### src/rtl/sdram_loader_if.sv
// Toggle-handshake SDRAM host port shared by the loader (device side) and the controller.
// A request is outstanding while req != ack; address/data_write/we stay stable until ack catches up.
interface sdram_bus #(
    parameter int ADDR_BITS = 24
);
    logic                 req;
    logic                 we;
    logic [ADDR_BITS-1:0] address;
    logic [15:0]          data_write;
    logic                 ack;
    logic [15:0]          data_read;

    modport device (
        output req, we, address, data_write,
        input  ack, data_read
    );

    modport controller (
        input  req, we, address, data_write,
        output ack, data_read
    );
endinterface

### src/rtl/sdram_loader.sv
// Packs an API byte stream into little-endian 16-bit SDRAM writes on a toggle req/ack port.
// Optional macro SDRAM_LOADER_CHECKSUM_EN adds a 16-bit running sum of issued words.
module sdram_loader #(
    parameter int ADDR_BITS = 24,
    parameter int LEN_BITS  = 24
) (
    input  logic                 clk,
    input  logic                 rst_n,
    input  logic                 start,
    input  logic                 abort,
    input  logic [ADDR_BITS-1:0] base_addr,
    input  logic [LEN_BITS-1:0]  byte_count,
    input  logic [7:0]           in_data,
    input  logic                 in_valid,
    output logic                 in_ready,
    output logic                 busy,
    output logic                 done,
`ifdef SDRAM_LOADER_CHECKSUM_EN
    output logic [15:0]          checksum,
`endif
    sdram_bus.device             mem
);
    localparam logic [1:0] S_IDLE  = 2'd0;
    localparam logic [1:0] S_RUN   = 2'd1;
    localparam logic [1:0] S_DONE  = 2'd2;
    localparam logic [1:0] S_DRAIN = 2'd3;

    localparam logic [ADDR_BITS-1:0] ADDR_ONE = {{(ADDR_BITS-1){1'b0}}, 1'b1};
    localparam logic [LEN_BITS-1:0]  LEN_ONE  = {{(LEN_BITS-1){1'b0}}, 1'b1};

    logic [1:0]           state;
    logic [ADDR_BITS-1:0] next_addr;
    logic [LEN_BITS-1:0]  remaining;
    logic [7:0]           lo_byte;
    logic                 have_lo;
    logic [15:0]          pend_word;
    logic                 pend_valid;
    logic                 bus_idle;
    logic                 accept;
    logic                 issue;
    logic                 unused_read;

    assign unused_read = ^mem.data_read;
    assign bus_idle    = (mem.req == mem.ack);

    // Abort wins over a byte offered in the same cycle, so in_ready drops combinationally.
    assign in_ready = (state == S_RUN) && !pend_valid && (remaining != '0) && !abort;
    assign accept   = in_valid && in_ready;
    assign issue    = (state == S_RUN) && pend_valid && bus_idle && !abort;

    always_ff @(posedge clk or negedge rst_n) begin
        if (!rst_n) begin
            state          <= S_IDLE;
            next_addr      <= '0;
            remaining      <= '0;
            lo_byte        <= '0;
            have_lo        <= 1'b0;
            pend_word      <= '0;
            pend_valid     <= 1'b0;
            busy           <= 1'b0;
            done           <= 1'b0;
            mem.req        <= 1'b0;
            mem.we         <= 1'b0;
            mem.address    <= '0;
            mem.data_write <= '0;
`ifdef SDRAM_LOADER_CHECKSUM_EN
            checksum       <= '0;
`endif
        end else begin
            done <= 1'b0;
            case (state)
                S_IDLE: begin
                    if (start) begin
`ifdef SDRAM_LOADER_CHECKSUM_EN
                        checksum <= '0;
`endif
                        if (byte_count != '0) begin
                            next_addr <= base_addr;
                            remaining <= byte_count;
                            busy      <= 1'b1;
                            state     <= S_RUN;
                        end else begin
                            done  <= 1'b1;
                            state <= S_DONE;
                        end
                    end
                end
                S_RUN: begin
                    if (abort) begin
                        pend_valid <= 1'b0;
                        have_lo    <= 1'b0;
                        remaining  <= '0;
                        state      <= S_DRAIN;
                    end else begin
                        if (issue) begin
                            mem.req        <= ~mem.req;
                            mem.we         <= 1'b1;
                            mem.address    <= next_addr;
                            mem.data_write <= pend_word;
                            next_addr      <= next_addr + ADDR_ONE;
                            pend_valid     <= 1'b0;
`ifdef SDRAM_LOADER_CHECKSUM_EN
                            checksum       <= checksum + pend_word;
`endif
                        end
                        // accept and issue are exclusive: accept needs an empty pending slot.
                        if (accept) begin
                            remaining <= remaining - LEN_ONE;
                            if (have_lo) begin
                                pend_word  <= {in_data, lo_byte};
                                pend_valid <= 1'b1;
                                have_lo    <= 1'b0;
                            end else if (remaining == LEN_ONE) begin
                                pend_word  <= {8'h00, in_data};
                                pend_valid <= 1'b1;
                            end else begin
                                lo_byte <= in_data;
                                have_lo <= 1'b1;
                            end
                        end
                        if ((remaining == '0) && !pend_valid && bus_idle) begin
                            busy  <= 1'b0;
                            done  <= 1'b1;
                            state <= S_DONE;
                        end
                    end
                end
                S_DONE: begin
                    state <= S_IDLE;
                end
                default: begin
                    if (bus_idle) begin
                        busy  <= 1'b0;
                        state <= S_IDLE;
                    end
                end
            endcase
        end
    end
endmodule

### src/flat_wrapper.sv
// flat-port wrapper written by rule: the top's interface ports become plain ports
module sdram_loader_flat 
#(
    parameter int ADDR_BITS = 24,
    parameter int LEN_BITS  = 24
)
  (clk, rst_n, start, abort, base_addr, byte_count, in_data, in_valid, in_ready, busy, done, mem_req, mem_we, mem_address, mem_data_write, mem_ack, mem_data_read);
  sdram_bus #(.ADDR_BITS(ADDR_BITS)) mem_i ();
  input  logic clk;
  input  logic rst_n;
  input  logic start;
  input  logic abort;
  input  logic [ADDR_BITS-1:0] base_addr;
  input  logic [LEN_BITS-1:0] byte_count;
  input  logic [7:0] in_data;
  input  logic in_valid;
  output logic in_ready;
  output logic busy;
  output logic done;
  output wire logic [$bits(mem_i.req)-1:0] mem_req;
  output wire logic [$bits(mem_i.we)-1:0] mem_we;
  output wire logic [$bits(mem_i.address)-1:0] mem_address;
  output wire logic [$bits(mem_i.data_write)-1:0] mem_data_write;
  input wire logic [$bits(mem_i.ack)-1:0] mem_ack;
  input wire logic [$bits(mem_i.data_read)-1:0] mem_data_read;
  assign mem_req = mem_i.req;
  assign mem_we = mem_i.we;
  assign mem_address = mem_i.address;
  assign mem_data_write = mem_i.data_write;
  assign mem_i.ack = mem_ack;
  assign mem_i.data_read = mem_data_read;
  sdram_loader #(.ADDR_BITS(ADDR_BITS), .LEN_BITS(LEN_BITS)) u_core (.clk(clk), .rst_n(rst_n), .start(start), .abort(abort), .base_addr(base_addr), .byte_count(byte_count), .in_data(in_data), .in_valid(in_valid), .in_ready(in_ready), .busy(busy), .done(done), .mem(mem_i));
endmodule
### config.mk
export PLATFORM = ihp-sg13g2
export DESIGN_NAME = sdram_loader_flat
export DESIGN_NICKNAME = d
export VERILOG_FILES = /design/src/rtl/sdram_loader_if.sv /design/src/rtl/sdram_loader.sv /design/src/flat_wrapper.sv
export SDC_FILE = /design/constraint.sdc
export NUM_CORES = 1
export LEC_CHECK = 0
export BUFFER_PORTS_ARGS = -buffer_cell sg13g2_buf_2
export CORE_AREA = 22 22 188 158
export CTS_CLUSTER_DIAMETER = 100
export DETAILED_ROUTE_END_ITERATION = 10
export DIE_AREA = 0 0 210 180
export PLACE_DENSITY_LB_ADDON = 0.08
export SYNTH_ARGS = -nofsm -noshare
export SYNTH_HDL_FRONTEND = slang
export SYNTH_SLANG_ARGS = --single-unit
export TNS_END_PERCENT = 100
### constraint.sdc
create_clock -name clk -period 1.5 [get_ports clk]
set_input_delay 0.225 -clock clk [delete_from_list [all_inputs] [get_ports clk]]
set_output_delay 0.225 -clock clk [all_outputs]
set_load 0.01 [all_outputs]
### ihp-sg13g2_excerpts/config.mk
# From ihp-sg13g2/config.mk (excerpt)
# A value set with ?= is a default, which the design's own settings replace.
export DONT_USE_CELLS += \
sg13g2_lgcp_1 \
sg13g2_sighold \
sg13g2_slgcp_1 \
sg13g2_dfrbp_2
export IO_PLACER_V ?= Metal2
export IO_PLACER_H ?= Metal3
export CORE_MARGIN ?= 17.5
export PLACE_DENSITY ?= 0.65
export MIN_ROUTING_LAYER    ?= Metal2
export MAX_ROUTING_LAYER    ?= Metal5
### ihp-sg13g2_excerpts/tech.lef
# From ihp-sg13g2/lef/sg13g2_tech.lef (excerpt)
LAYER Metal1
  TYPE ROUTING ;
  DIRECTION HORIZONTAL ;
  PITCH 0.42 ;
  WIDTH 0.16 ;
END Metal1
LAYER Metal2
  TYPE ROUTING ;
  DIRECTION VERTICAL ;
  PITCH 0.48 ;
  WIDTH 0.20 ;
END Metal2
LAYER Metal3
  TYPE ROUTING ;
  DIRECTION HORIZONTAL ;
  PITCH 0.42 ;
  WIDTH 0.20 ;
END Metal3
LAYER Metal4
  TYPE ROUTING ;
  DIRECTION VERTICAL ;
  PITCH 0.48 ;
  WIDTH 0.20 ;
END Metal4
LAYER Metal5
  TYPE ROUTING ;
  DIRECTION HORIZONTAL ;
  PITCH 0.42 ;
  WIDTH 0.20 ;
END Metal5
# From ihp-sg13g2/lef/sg13g2_stdcell.lef (excerpt)
SITE CoreSite
  CLASS CORE ;
  SIZE 0.48 BY 3.78 ;
END CoreSite
### ihp-sg13g2_excerpts/setRC.tcl
# From ihp-sg13g2/setRC.tcl (excerpt)
# Resistance in kohm and capacitance in pF, per um of wire. Final timing uses extracted values instead.
set_layer_rc -layer Metal2 -resistance 2.53519E-03 -capacitance 1.69121E-04
set_layer_rc -layer Metal3 -resistance 1.54329E-03 -capacitance 1.82832E-04
set_layer_rc -layer Metal4 -resistance 6.31424E-04 -capacitance 1.66454E-04
set_layer_rc -layer Metal5 -resistance 6.84051E-04 -capacitance 8.57431E-05
set_wire_rc -signal -resistance 2.07259E-03 -capacitance 1.73072E-04
set_wire_rc -clock -resistance 2.48603E-03 -capacitance 1.44812E-04
### ihp-sg13g2_excerpts/cells.lib
/* An excerpt, not the whole library; the values are those that the flow read. It holds, for a
   selection of cell families, the type with the most instances after synthesis (run 1). Some cells
   of the worst setup path after synthesis (run 1) are included. Some of that path's arcs have their
   delay table, with only the index points near the path's slews and loads. Where several tables fit
   an arc's edges, the slowest sets its delay; tables that set no delay on this path are left out.
   Everything else is left out. */
/* ihp-sg13g2/lib/sg13g2_stdcell_typ_1p20V_25C.lib */
library (sg13g2_stdcell_typ_1p20V_25C) {
  delay_model : table_lookup;
  capacitive_load_unit (1,pf);
  leakage_power_unit : "1pW";
  time_unit : "1ns";
  voltage_unit : "1V";
  input_threshold_pct_fall : 50;
  input_threshold_pct_rise : 50;
  nom_temperature : 25;
  nom_voltage : 1.2;
  output_threshold_pct_fall : 50;
  output_threshold_pct_rise : 50;
  slew_lower_threshold_pct_fall : 20;
  slew_lower_threshold_pct_rise : 20;
  slew_upper_threshold_pct_fall : 80;
  slew_upper_threshold_pct_rise : 80;
  operating_conditions (sg13g2_stdcell_typ_1p20V_25C) {
    process : 1;
    temperature : 25;
    voltage : 1.2;
  }
  lu_table_template (TIMING_DELAY_7x7ds1) {
    variable_1 : input_net_transition;
    variable_2 : total_output_net_capacitance;
  }
  cell (sg13g2_a221oi_1) {
    area : 14.5152;
    pin (Y) {
      direction : "output";
      function : "!((A1*A2)+(B1*B2)+C1)";
      timing () {
        related_pin : "B1";
        timing_sense : negative_unate;
        timing_type : combinational;
        when : "(A1 * !A2 * B2 * !C1)";
        cell_rise (TIMING_DELAY_7x7ds1) {
          index_1 ("0.0186, 0.0966");
          index_2 ("0.001, 0.0234");
          values ( \
            "0.0954356, 0.296232", \
            "0.122105, 0.32595" \
          );
        }
      }
    }
    pin (A1) {
      direction : "input";
      capacitance : 0.00296655;
    }
    pin (A2) {
      direction : "input";
      capacitance : 0.00300247;
    }
    pin (B1) {
      direction : "input";
      capacitance : 0.00292453;
    }
    pin (B2) {
      direction : "input";
      capacitance : 0.00302059;
    }
    pin (C1) {
      direction : "input";
      capacitance : 0.0028559;
    }
  }
  cell (sg13g2_buf_4) {
    area : 14.5152;
    pin (X) {
      direction : "output";
      function : "A";
      timing () {
        related_pin : "A";
        timing_sense : positive_unate;
        timing_type : combinational;
        cell_rise (TIMING_DELAY_7x7ds1) {
          index_1 ("0.0186, 0.0966, 0.174, 0.3294");
          index_2 ("0.001, 0.0936, 0.156");
          values ( \
            "0.0708627, 0.146472, 0.190494", \
            "0.112562, 0.189354, 0.233147", \
            "0.142069, 0.221334, 0.264958", \
            "0.186016, 0.270647, 0.313167" \
          );
        }
      }
    }
    pin (A) {
      direction : "input";
      capacitance : 0.00370215;
    }
  }
  cell (sg13g2_dfrbpq_1) {
    area : 48.9888;
    cell_leakage_power : 510.516;
    pin (Q) {
      direction : "output";
      function : "IQ";
      timing () {
        related_pin : "CLK";
        timing_sense : non_unate;
        timing_type : rising_edge;
        cell_fall (TIMING_DELAY_7x7ds1) {
          index_1 ("0.0186, 0.0966, 0.174");
          index_2 ("0.001, 0.0234");
          values ( \
            "0.154285, 0.209118", \
            "0.191894, 0.246853", \
            "0.217177, 0.272107" \
          );
        }
      }
    }
    pin (CLK) {
      direction : "input";
      capacitance : 0.00276968;
    }
    pin (D) {
      direction : "input";
      capacitance : 0.00141962;
    }
    pin (RESET_B) {
      direction : "input";
      capacitance : 0.00508666;
    }
    ff (IQ,IQN) {
      clear : "RESET_B'";
      clocked_on : "CLK";
      next_state : "D";
    }
  }
  cell (sg13g2_mux2_1) {
    area : 18.144;
    cell_leakage_power : 246.339;
    pin (X) {
      direction : "output";
      function : "(!S*A0)+(S*A1)";
      timing () {
        related_pin : "S";
        timing_sense : negative_unate;
        timing_type : combinational;
        when : "(A0 * !A1)";
        cell_fall (TIMING_DELAY_7x7ds1) {
          index_1 ("0.0186, 0.0966, 0.174");
          index_2 ("0.001, 0.0234, 0.039");
          values ( \
            "0.138607, 0.204684, 0.240811", \
            "0.171992, 0.237997, 0.274246", \
            "0.193266, 0.259153, 0.295551" \
          );
        }
      }
    }
    pin (A0) {
      direction : "input";
      capacitance : 0.00278055;
    }
    pin (A1) {
      direction : "input";
      capacitance : 0.00288461;
    }
    pin (S) {
      direction : "input";
      capacitance : 0.00505031;
    }
  }
  cell (sg13g2_nand2_1) {
    area : 7.2576;
    cell_leakage_power : 81.2456;
    pin (Y) {
      direction : "output";
      function : "!(A*B)";
    }
    pin (A) {
      direction : "input";
      capacitance : 0.00288593;
    }
    pin (B) {
      direction : "input";
      capacitance : 0.00297812;
    }
  }
  cell (sg13g2_nand3_1) {
    area : 9.072;
    pin (Y) {
      direction : "output";
      function : "!(A*B*C)";
      timing () {
        related_pin : "B";
        timing_sense : negative_unate;
        timing_type : combinational;
        cell_fall (TIMING_DELAY_7x7ds1) {
          index_1 ("0.0966, 0.174");
          index_2 ("0.001, 0.0234, 0.039");
          values ( \
            "0.0793009, 0.223065, 0.316535", \
            "0.0964369, 0.254611, 0.349713" \
          );
        }
      }
    }
    pin (A) {
      direction : "input";
      capacitance : 0.00287977;
    }
    pin (B) {
      direction : "input";
      capacitance : 0.00300949;
    }
    pin (C) {
      direction : "input";
      capacitance : 0.00297917;
    }
  }
  cell (sg13g2_nor4_2) {
    area : 21.7728;
    pin (Y) {
      direction : "output";
      function : "!(A+B+C+D)";
      timing () {
        related_pin : "A";
        timing_sense : negative_unate;
        timing_type : combinational;
        cell_rise (TIMING_DELAY_7x7ds1) {
          index_1 ("0.0186, 0.0966");
          index_2 ("0.001, 0.0468, 0.078");
          values ( \
            "0.111204, 0.386114, 0.570494", \
            "0.13666, 0.41212, 0.597162" \
          );
        }
      }
    }
    pin (A) {
      direction : "input";
      capacitance : 0.00575888;
    }
    pin (B) {
      direction : "input";
      capacitance : 0.00571716;
    }
    pin (C) {
      direction : "input";
      capacitance : 0.00567206;
    }
    pin (D) {
      direction : "input";
      capacitance : 0.00553397;
    }
  }
  cell (sg13g2_o21ai_1) {
    area : 9.072;
    cell_leakage_power : 126.64;
    pin (Y) {
      direction : "output";
      function : "!((A1+A2)*B1)";
    }
    pin (A1) {
      direction : "input";
      capacitance : 0.00337155;
    }
    pin (A2) {
      direction : "input";
      capacitance : 0.0033406;
    }
    pin (B1) {
      direction : "input";
      capacitance : 0.00320963;
    }
  }
  cell (sg13g2_or4_1) {
    area : 14.5152;
    pin (X) {
      direction : "output";
      function : "(A+B+C+D)";
      timing () {
        related_pin : "C";
        timing_sense : positive_unate;
        timing_type : combinational;
        cell_fall (TIMING_DELAY_7x7ds1) {
          index_1 ("0.0966, 0.174, 0.3294");
          index_2 ("0.001, 0.0234");
          values ( \
            "0.191865, 0.279143", \
            "0.213231, 0.301363", \
            "0.247228, 0.338341" \
          );
        }
      }
    }
    pin (A) {
      direction : "input";
      capacitance : 0.00258785;
    }
    pin (B) {
      direction : "input";
      capacitance : 0.00249715;
    }
    pin (C) {
      direction : "input";
      capacitance : 0.00246439;
    }
    pin (D) {
      direction : "input";
      capacitance : 0.00238229;
    }
  }
}
### Use of the excerpt's cells after synthesis (run 1)

Instances and area:

| cell | count | area of all instances (um2) |
|---|---|---|
| dfrbpq_1 | 120 | 5,878.7 |
| o21ai_1 | 100 | 907.2 |
| nand2_1 | 63 | 457.2 |
| mux2_1 | 47 | 852.8 |
| nand3_1 | 28 | 254.0 |
| nor4_2 | 6 | 130.6 |
| buf_4 | 5 | 72.6 |
| a221oi_1 | 2 | 29.0 |
| or4_1 | 2 | 29.0 |
| types not in the excerpt (22) | 261 | 2,404.8 |
| all cells | 634 | 11,015.9 |

### Cell delays on the worst setup path before layout (run 1)

No wires, ideal clock.

| launch | value |
|---|---|
| kind | register to register |
| clock arrival at the launching flip-flop | 0.0000 ns |

Arcs:

| cell | arc | edges | input transition (ns) | fanout | load capacitance (pF) | cell delay (ns) |
|---|---|---|---|---|---|---|
| dfrbpq_1 | CLK to Q | rise to fall | 0.0000 | 1 | 0.0036 | 0.1515 |
| buf_4 | A to X | fall to fall | 0.0218 | 7 | 0.0267 | 0.0818 |
| nor4_2 | A to Y | fall to rise | 0.0352 | 3 | 0.0088 | 0.1631 |
| nand3_1 | B to Y | rise to fall | 0.1382 | 4 | 0.0136 | 0.1738 |
| or4_1 | C to X | fall to fall | 0.1474 | 2 | 0.0054 | 0.2232 |
| a221oi_1 | B1 to Y | fall to rise | 0.0507 | 1 | 0.0039 | 0.1322 |
| buf_4 | A to X | rise to rise | 0.1187 | 8 | 0.0246 | 0.1407 |
| buf_8 | A to X | rise to rise | 0.0454 | 10 | 0.0457 | 0.0864 |
| mux2_1 | S to X | rise to fall | 0.0371 | 1 | 0.0014 | 0.1478 |

| at the end point | value |
|---|---|
| arrival | 1.3007 ns |
| data required time | 1.3781 ns |
| setup slack | 0.0774 ns |

==> flow_metrics.env, run 1 <==
export IMPL_fin_crit_sh_pct=102.2
export IMPL_port_buffers=106
export IMPL_setup_slack_ns=-0.03226
export IMPL_period_needed_ns=1.532
export IMPL_seqCellArea_um2=5890
export IMPL_grt_setup_unrepaired="true"
export IMPL_n_antenna_cell=0
export IMPL_wirelength_um=25030
export IMPL_synthFlopType="dfrbpq_1"
export IMPL_synthCells=634
export IMPL_dp_hpwl_um=19230
export IMPL_critPathMaxStageDelay_ns=0.20
export IMPL_dieHeight_um=180
export IMPL_synth_area_leaders="dfrbpq_1, o21ai_1, mux2_1"
export IMPL_hp_class="primary input to register"
export IMPL_nFillCells=1085
export IMPL_power_total_mw=14.77
export IMPL_max_vdd_ir_drop_uv=20820
export IMPL_drt_pre_antenna_iters=4
export IMPL_setup_viol=10
export IMPL_synth_top_cell_area_share_pct=53.36
export IMPL_antenna_found_initial=0
export IMPL_cp_startpoint="u_core.remaining[12]"
export IMPL_crit_fanout=8
export IMPL_track_usage_pct=8.749
export IMPL_cts_clk_slew_worst_paths_ns=0.02
export IMPL_cp_start_kind="register"
export IMPL_crit_path_end_kind="register"
export IMPL_yosysSeqAreaShare_pct=53.36
export IMPL_crit_required_ns=1.74
export IMPL_metal4_usage_pct=0.09279
export IMPL_min_path_cells=3
export IMPL_grt_use_metal2_pct=20.82
export IMPL_cts_tree="done"
export IMPL_dpl_cell_count=816
export IMPL_cts_made_buffers=49
export IMPL_post_route_cells_drive_above_1_share_pct=23.48
export IMPL_dieArea_um2=37800
export IMPL_crit_chain="nor4_2, nand3_1, buf_1, or4_1, a221oi_1, buf_4, buf_8, mux2_1"
export IMPL_tightest_slew_ns=0.3252
export IMPL_clockBufferDepth=3
export IMPL_syn_area_um2=11020
export IMPL_grt_pass1_wl_um=38710
export IMPL_grt_max_degree=17
export IMPL_violations="max-fanout violations, negative setup slack"
export IMPL_reg2regPathDepth=8
export IMPL_fp_coreArea_um2=21910
export IMPL_crit_type="register to register"
export IMPL_yosys_top_cells_count="dfrbpq_1, o21ai_1, nand2_1"
export IMPL_cts_root_buf="buf_8"
export IMPL_grt_pass1_vias=5800
export IMPL_slew_viol_final=0
export IMPL_grt_busiest_layer="Metal2"
export IMPL_via_per_inst=6.178
export IMPL_holdPathEnd="u_core.next_addr[0]"
export IMPL_cp_top_family="simple AND/OR/NAND/NOR gates"
export IMPL_gr_usage_metal3_pct=14.73
export IMPL_min_from="base_addr[0]"
export IMPL_status="finished, violations left"
export IMPL_grt_overflow=0
export IMPL_avgRoutedWirePerCell_um=28.12
export IMPL_clock_skew_ns=0.008147
export IMPL_crit_cells=8
export IMPL_fp_dieW_um=210
export IMPL_r2r_end="u_core.pend_word[3]"
export IMPL_fmax_mhz=652.6
export IMPL_ios=123
export IMPL_taps=0
export IMPL_synth_warnings=1
export IMPL_ant_nets=0
export IMPL_cts_sinks=120
export IMPL_synth_seq_cells=120
export IMPL_drv_cap=0
export IMPL_tns_ns=-0.2216
export IMPL_r2r_start="u_core.remaining[12]"
export IMPL_initial_core_util_pct=50.29
export IMPL_p_per_area_nw_per_um2=1029
export IMPL_layout_cells_non_filler=890
export IMPL_finalHoldViolations=0
export IMPL_yosys_area_top_type="dfrbpq_1"
export IMPL_p_leak_nw=581.5
export IMPL_num_vias=5498
export IMPL_htreeDepth=5
export IMPL_drt_initial_drc_count=344
export IMPL_r2r_slack_ns=-0.03
export IMPL_yosysMostFrequentCell="dfrbpq_1"
export IMPL_clkLatencyLatePin_ns=0.36
export IMPL_arrival_ns=1.78
export IMPL_gp_congestion=0.5292
export IMPL_utilization_pct=65.51
export IMPL_crit_path_top_delay_cell="nand3_1"
export IMPL_critPathBufInv=3
export IMPL_synth_area_per_cell_um2=17.38
export IMPL_nNetsFinal=962
export IMPL_route_detailed_drc=0
export IMPL_ys_types=31
export IMPL_num_rows=35
export IMPL_drv_fanout=1
export IMPL_slew_headroom_pct=87.03
export IMPL_multi_input_comb_area_um2=4567
export IMPL_syn_nets=712
export IMPL_syn_to_final_growth_pct=30.27
worst register-to-register path, stage by stage, from the launching register on:
cell,delay (ns)
dfrbpq_2,0.18
nor4_2,0.17
nand3_1,0.20
buf_1,0.12
or4_1,0.17
a221oi_1,0.16
buf_4,0.16
buf_8,0.10
mux2_1,0.16
final cells by class:
type / count / share of cell area [%]
flip-flops and latches: 120 / 41.04
clock buffers: 49 / 10.48
repair buffers: 243 / 14.92
multi-input cells: 432 / 31.82
inverters: 38 / 1.441
clock inverters: 8 / 0.3034
kinds of logic (layout without fill, tap and decap cells):
logic type,count (synthesis),after routing,synth area share [%]
flops,120,120,53.36
mux,47,47,7.741
buf+inv,82,338,5.831
xor+xnor,6,6,0.7906
compound gates,176,176,15.49
simple gates,203,203,16.78
placed cells by master (no fill, tap or decap), drive strengths merged, types with 3 or more instances in the layout:
cell and n:
nand2 63, nor2 31, a21oi 32, o21ai 100, mux2 47, nor4 18
inv 46, dfrbpq 120, nand3 28, nor3 11, and2 5, nand2b 18
xor2 3, a21o 13, and3 3, nor2b 6, xnor2 3, a22oi 29
buf 291, nand4 12
flip-flops by register name (all words and copies together), names as in the netlist:
name and flops:
u_core.busy 1, u_core.done 1, u_core.have_lo 1, u_core.lo_byte 8, u_core.mem.address 24, u_core.mem.data_write 16
u_core.mem.req 1, u_core.mem.we 1, u_core.next_addr 24, u_core.pend_valid 1, u_core.pend_word 16, u_core.remaining 24
u_core.state 2
how the worst max path moves through the flow:
stage / end / slack [ns]
2_1_floorplan: u_core.pend_word[0] / 0.08
3_3_place_gp: u_core.next_addr[14] / -0.05
3_5_place_dp: u_core.remaining[12] / -0.09
5_1_grt: in_ready / -0.09
4_1_cts: in_ready / -0.02
6_report: u_core.pend_word[3] / -0.03
through the flow:
stage / worst slack [ns] / hold WS (ns) / cell area [µm²]
2_1_floorplan: 0.07742 / 0.2669 / 11020
5_1_grt: -0.09089 / 0.02726 / 14350
3_3_place_gp: -0.04669 / 0.2719 / 12510
6_report: -0.03226 / 0.04700 / 14350
3_5_place_dp: -0.09446 / 0.2781 / 12520
4_1_cts: -0.01714 / 0.02881 / 14170
routing by layer:
metal,routed length (µm),up-vias,share of wire [%]
Metal4,622,2,2.5
Metal3,11730,121,47
Metal1,-,2849,-
Metal2,12660,2526,51
Metal5,15,-,0.060
power by group:
group / total, mW / internal (mW) / switching (mW)
clock: 4.43 / 3.17 / 1.26
combinational: 3.60 / 1.57 / 2.03
sequential: 6.74 / 6.17 / 0.568
total: 14.8 / 10.9 / 3.86
timing repair:
item / 4_1_cts / 5_1_grt
endpoints found under the setup margin: 4 / 55
hold buffers: 1 / 0
setup buffers: 8 / 9
pin swaps: 7 / 20
endpoints found under the hold margin: 1 / 0
gates resized for setup: 6 / 22
Power figures use the tool's default switching activity.
==> run 2: changes to the inputs <==
Settings changed: CORE_AREA 22 22 188 158 to 22 22 214 179, DIE_AREA 0 0 210 180 to 0 0 236 201.
==> flow_metrics.env, run 2 (synthesized netlist as in run 1, its figures left out) <==
export IMPL_status="finished, violations left"
export IMPL_violations="max-fanout violations, negative setup slack"
export IMPL_p_per_area_nw_per_um2=1012
export IMPL_tightest_slew_ns=0.2946
export IMPL_crit_path_end_kind="output port"
export IMPL_grt_setup_unrepaired="true"
export IMPL_wirelength_um=25940
export IMPL_p_leak_nw=1038
export IMPL_final_area_um2=14690
export IMPL_path_common_cell="buf_2"
export IMPL_gp_congestion=0.5151
export IMPL_num_vias=5461
export IMPL_crit_type="register to output port"
export IMPL_setup_viol=27
export IMPL_utilization_pct=49.49
export IMPL_critPathMaxStageDelay_ns=0.19
export IMPL_dpl_cell_count=834
export IMPL_fp_dieW_um=236
export IMPL_cp_start_kind="register"
export IMPL_cts_tree="done"
export IMPL_wl_metal3_um=12290
export IMPL_layout_common_cells="buf_2, dfrbpq_1, buf_1, o21ai_1, nand2_1"
export IMPL_n_antenna_cell=0
export IMPL_drt_pre_antenna_iters=4
export IMPL_critPathBufInv=3
export IMPL_drv_cap=0
export IMPL_post_place_ws_ns=-0.1209
export IMPL_slew_viol_final=0
export IMPL_cts_root_buf="buf_8"
export IMPL_crit_chain="nor4_2, nand4_1, buf_2, nor3_2, buf_2, nor3_2, buf_2"
export IMPL_num_rows=41
export IMPL_finalHoldViolations=0
export IMPL_grt_overflow=0
export IMPL_top_layer="Metal4"
export IMPL_cts_clk_slew_worst_paths_ns=0.02
export IMPL_slew_headroom_pct=88.25
export IMPL_grt_pass1_wl_um=40100
export IMPL_clock_skew_ns=0.01288
export IMPL_dp_hpwl_um=20170
export IMPL_clkLatencyLatePin_ns=0.37
export IMPL_grt_max_degree=17
export IMPL_fmax_mhz=630.7
export IMPL_arrival_ns=1.36
export IMPL_clockBufferDepth=3
export IMPL_fp_coreArea_um2=29680
export IMPL_cts_made_buffers=49
export IMPL_post_route_cells_drive_above_1_share_pct=25.33
export IMPL_initial_core_util_pct=37.12
export IMPL_reg_top3="u_core.mem.address: 24 flops, u_core.next_addr: 24 flops, u_core.remaining: 24 flops"
export IMPL_syn_to_final_growth_pct=33.33
export IMPL_cts_sinks=120
export IMPL_tns_ns=-0.6360
export IMPL_post_dp_cell_area_um2=12690
export IMPL_crit_required_ns=1.27
export IMPL_dieHeight_um=201
export IMPL_drt_initial_drc_count=228
export IMPL_routed_wl_metal4_um=215
export IMPL_via_per_inst=5.988
export IMPL_avgRoutedWirePerCell_um=28.44
export IMPL_port_buffers=106
export IMPL_drv_fanout=1
export IMPL_period_needed_ns=1.585
export IMPL_dieArea_um2=47440
export IMPL_antenna_found_initial=0
export IMPL_hp_class="primary input to register"
export IMPL_wl_metal2_um=13430
export IMPL_cp_top_family="simple AND/OR/NAND/NOR gates"
export IMPL_taps=0
export IMPL_ios=123
export IMPL_grt_pass1_vias=5871
export IMPL_mostFrequentLayoutCell="buf_2"
export IMPL_track_usage_pct=7.404
export IMPL_crit_fanout=2
export IMPL_layout_cells_non_filler=912
export IMPL_fin_crit_sh_pct=105.7
export IMPL_setup_slack_ns=-0.08548
export IMPL_ant_nets=0
export IMPL_max_vdd_ir_drop_uv=34290
export IMPL_route_detailed_drc=0
export IMPL_htreeDepth=5
export IMPL_nNetsFinal=984
export IMPL_crit_path_top_delay_cell="nand4_1"
run 2: worst register-to-register path, stage delays in order (launching register included):
cell      delay, ns
dfrbpq_1       0.18
nor4_2         0.19
nand3_1        0.18
buf_1          0.11
or4_1          0.21
a221oi_1       0.19
buf_8          0.15
buf_16         0.08
mux2_1         0.15
run 2: worst paths after layout:
check | slack, ns | endpoint | start | depth (start not counted)
worst max-delay path | -0.09 | in_ready | u_core.remaining[3] | 7
worst min-delay path | 0.05 | u_core.next_addr[0] | base_addr[0] | 3
worst max register to register | -0.05 | u_core.pend_word[2] | u_core.remaining[7] | 8
worst min register to register | 0.28 | u_core.mem.we | u_core.mem.we | 1
max in group asynchronous | 0.84 | u_core.lo_byte[3] | rst_n | 3
min in group asynchronous | 0.27 | u_core.pend_word[14] | rst_n | 2
run 2: final cells by class:
type	instances	area, µm²
clock buffer	49	1504
clock inverter	8	43.55
fill	1744	14990
inverter	38	206.8
multi-input combinational	432	4589
sequential	120	5884
timing repair buffer	265	2462
run 2: power breakdown:
part,switching (mW),internal (mW),total [mW]
Sequential,0.565,6.16,6.73
Combinational,2.04,1.67,3.71
Clock,1.26,3.17,4.43
run 2: stage by stage:
step                hold WS [ns]  power [mW]
finish                   0.04921       14.87
global route             0.03388       15.65
global placement          0.2736       10.16
floorplan                 0.2669       8.815
detailed placement        0.2772       10.25
CTS                      0.02914       14.77
run 2: what timing repair did:
item,4_1_cts,5_1_grt
hold endpoints to repair,1,0
hold buffers,1,0
setup endpoints to repair,20,67
cloned,0,0
gates resized for setup,14,33
setup buffers,19,9
pin swaps,10,14
run 2: layer usage:
layer | GRT usage [%] | vias up
Metal1 | - | 2893
Metal2 | 17.56 | 2518
Metal3 | 12.60 | 50
Metal4 | 0 | 0
Metal5 | 0 | -
==> run 3: changes to the inputs <==
Clock period 1.5 ns to 1.47 ns, I/O delays scaled along.
==> flow_metrics.env, run 3 (synthesized netlist as in run 1, its figures left out) <==
export IMPL_nNetsFinal=983
export IMPL_dp_hpwl_um=20090
export IMPL_dieArea_um2=47440
export IMPL_fp_dieW_um=236
export IMPL_cts_sinks=120
export IMPL_route_detailed_drc=0
export IMPL_avgRoutedWirePerCell_um=28.40
export IMPL_final_area_um2=14670
export IMPL_post_route_cells_drive_above_1_share_pct=24.37
export IMPL_grt_setup_unrepaired="true"
export IMPL_layout_common_cells="buf_2, dfrbpq_1, buf_1, o21ai_1, nand2_1"
export IMPL_hp_class="primary input to register"
export IMPL_p_per_area_nw_per_um2=1037
export IMPL_htreeDepth=5
export IMPL_gr_usage_metal3_pct=12.26
export IMPL_num_vias=5495
export IMPL_n_antenna_cell=0
export IMPL_max_vdd_ir_drop_uv=11900
export IMPL_antenna_found_initial=0
export IMPL_initial_core_util_pct=37.12
export IMPL_cts_made_buffers=49
export IMPL_setup_viol=6
export IMPL_ant_nets=0
export IMPL_post_dp_cell_area_um2=12720
export IMPL_power_total_mw=15.21
export IMPL_status="finished, violations left"
export IMPL_cp_start_kind="register"
export IMPL_gp_congestion=0.5180
export IMPL_grt_pass1_vias=5851
export IMPL_slew_headroom_pct=87.82
export IMPL_utilization_pct=49.44
export IMPL_holdWs_ns=0.04020
export IMPL_track_usage_pct=7.424
export IMPL_mostFrequentLayoutCell="buf_2"
export IMPL_wl_metal2_um=13340
export IMPL_crit_path_end_kind="output port"
export IMPL_period_needed_ns=1.498
export IMPL_via_per_inst=6.032
export IMPL_reg_top3="u_core.mem.address: 24 flops, u_core.next_addr: 24 flops, u_core.remaining: 24 flops"
export IMPL_fp_coreArea_um2=29680
export IMPL_clock_skew_ns=0.01130
export IMPL_p_leak_nw=1036
export IMPL_dieHeight_um=201
export IMPL_routed_wl_metal4_um=528
export IMPL_crit_required_ns=1.25
export IMPL_wirelength_um=25880
export IMPL_violations="max-fanout violations, negative setup slack"
export IMPL_grt_max_degree=17
export IMPL_finalHoldViolations=0
export IMPL_drt_initial_drc_count=251
export IMPL_taps=0
export IMPL_clkLatencyLatePin_ns=0.37
export IMPL_port_buffers=106
export IMPL_num_rows=41
export IMPL_grt_use_metal2_pct=18.10
export IMPL_tightest_slew_ns=0.3054
export IMPL_clockBufferDepth=3
export IMPL_grt_overflow=0
export IMPL_drv_cap=0
export IMPL_crit_type="register to output port"
export IMPL_dpl_cell_count=836
export IMPL_slew_viol_final=0
export IMPL_ios=123
export IMPL_fmax_mhz=667.5
export IMPL_drv_fanout=1
export IMPL_fin_crit_sh_pct=101.9
export IMPL_cts_clk_slew_worst_paths_ns=0.02
export IMPL_syn_to_final_growth_pct=33.20
export IMPL_layout_cells_non_filler=911
export IMPL_cts_tree="done"
export IMPL_wl_metal3_um=12010
export IMPL_cts_root_buf="buf_8"
export IMPL_metal4_usage_pct=0
export IMPL_setup_slack_ns=-0.02809
export IMPL_crit_fanout=4
export IMPL_arrival_ns=1.28
export IMPL_grt_pass1_wl_um=40140
export IMPL_drt_pre_antenna_iters=4
export IMPL_grt_busiest_layer="Metal2"
[run 3: worst max-delay path: stages (launching register included)]
cell and delay (ns):
dfrbpq_1 0.22, nor2_2 0.11, nand4_1 0.13, buf_2 0.11, buf_1 0.08, nor3_2 0.12
nor3_2 0.06, buf_2 0.09
[run 3: final timing paths]
| kind | start | endpoint | slack, ns | depth (start not counted) |
|---|---|---|---|---|
| worst max register to register | u_core.remaining[10] | u_core.pend_word[0] | -0.03 | 8 |
| worst min-delay path | base_addr[0] | u_core.next_addr[0] | 0.04 | 3 |
| max in group asynchronous | rst_n | u_core.next_addr[22] | 0.82 | 3 |
| worst max-delay path | u_core.remaining[18] | in_ready | -0.03 | 7 |
| worst min register to register | u_core.mem.address[19] | u_core.mem.address[19] | 0.28 | 2 |
| min in group asynchronous | rst_n | u_core.remaining[9] | 0.11 | 1 |
[run 3: metal layers]
metal / vias up / share of wire, %
Metal1: 2885 / -
Metal2: 2517 / 52
Metal3: 91 / 46
Metal4: 2 / 2.0
Metal5: - / 0.0039
[run 3: stage by stage]
step / setup WS [ns] / setup TNS, ns
3_5_place_dp: -0.1348 / -3.763
3_3_place_gp: -0.1265 / -3.390
6_report: -0.02809 / -0.1475
4_1_cts: -0.06332 / -1.030
5_1_grt: -0.1398 / -2.736
2_1_floorplan: 0.04742 / 0
[run 3: report_power, final]
part | internal, mW | switching [mW]
logic | 1.76 | 2.10
clock network | 3.23 | 1.27
registers | 6.29 | 0.565
total | 11.3 | 3.94
[run 3: cell type report]
cell class	count	area, µm²
clock inverters	8	43.55
fillers	1759	15010
multi-input cells	432	4576
flip-flops and latches	120	5880
repair buffers	264	2464
clock buffers	49	1504
inverters	38	206.8
[run 3: timing repair]
item                       4_1_cts  5_1_grt
hold endpoints to repair         1        0
hold buffers                     1        0
pin swaps                        9       31
setup endpoints to repair       18       83
resized for setup               12       30
setup buffers                   12       10
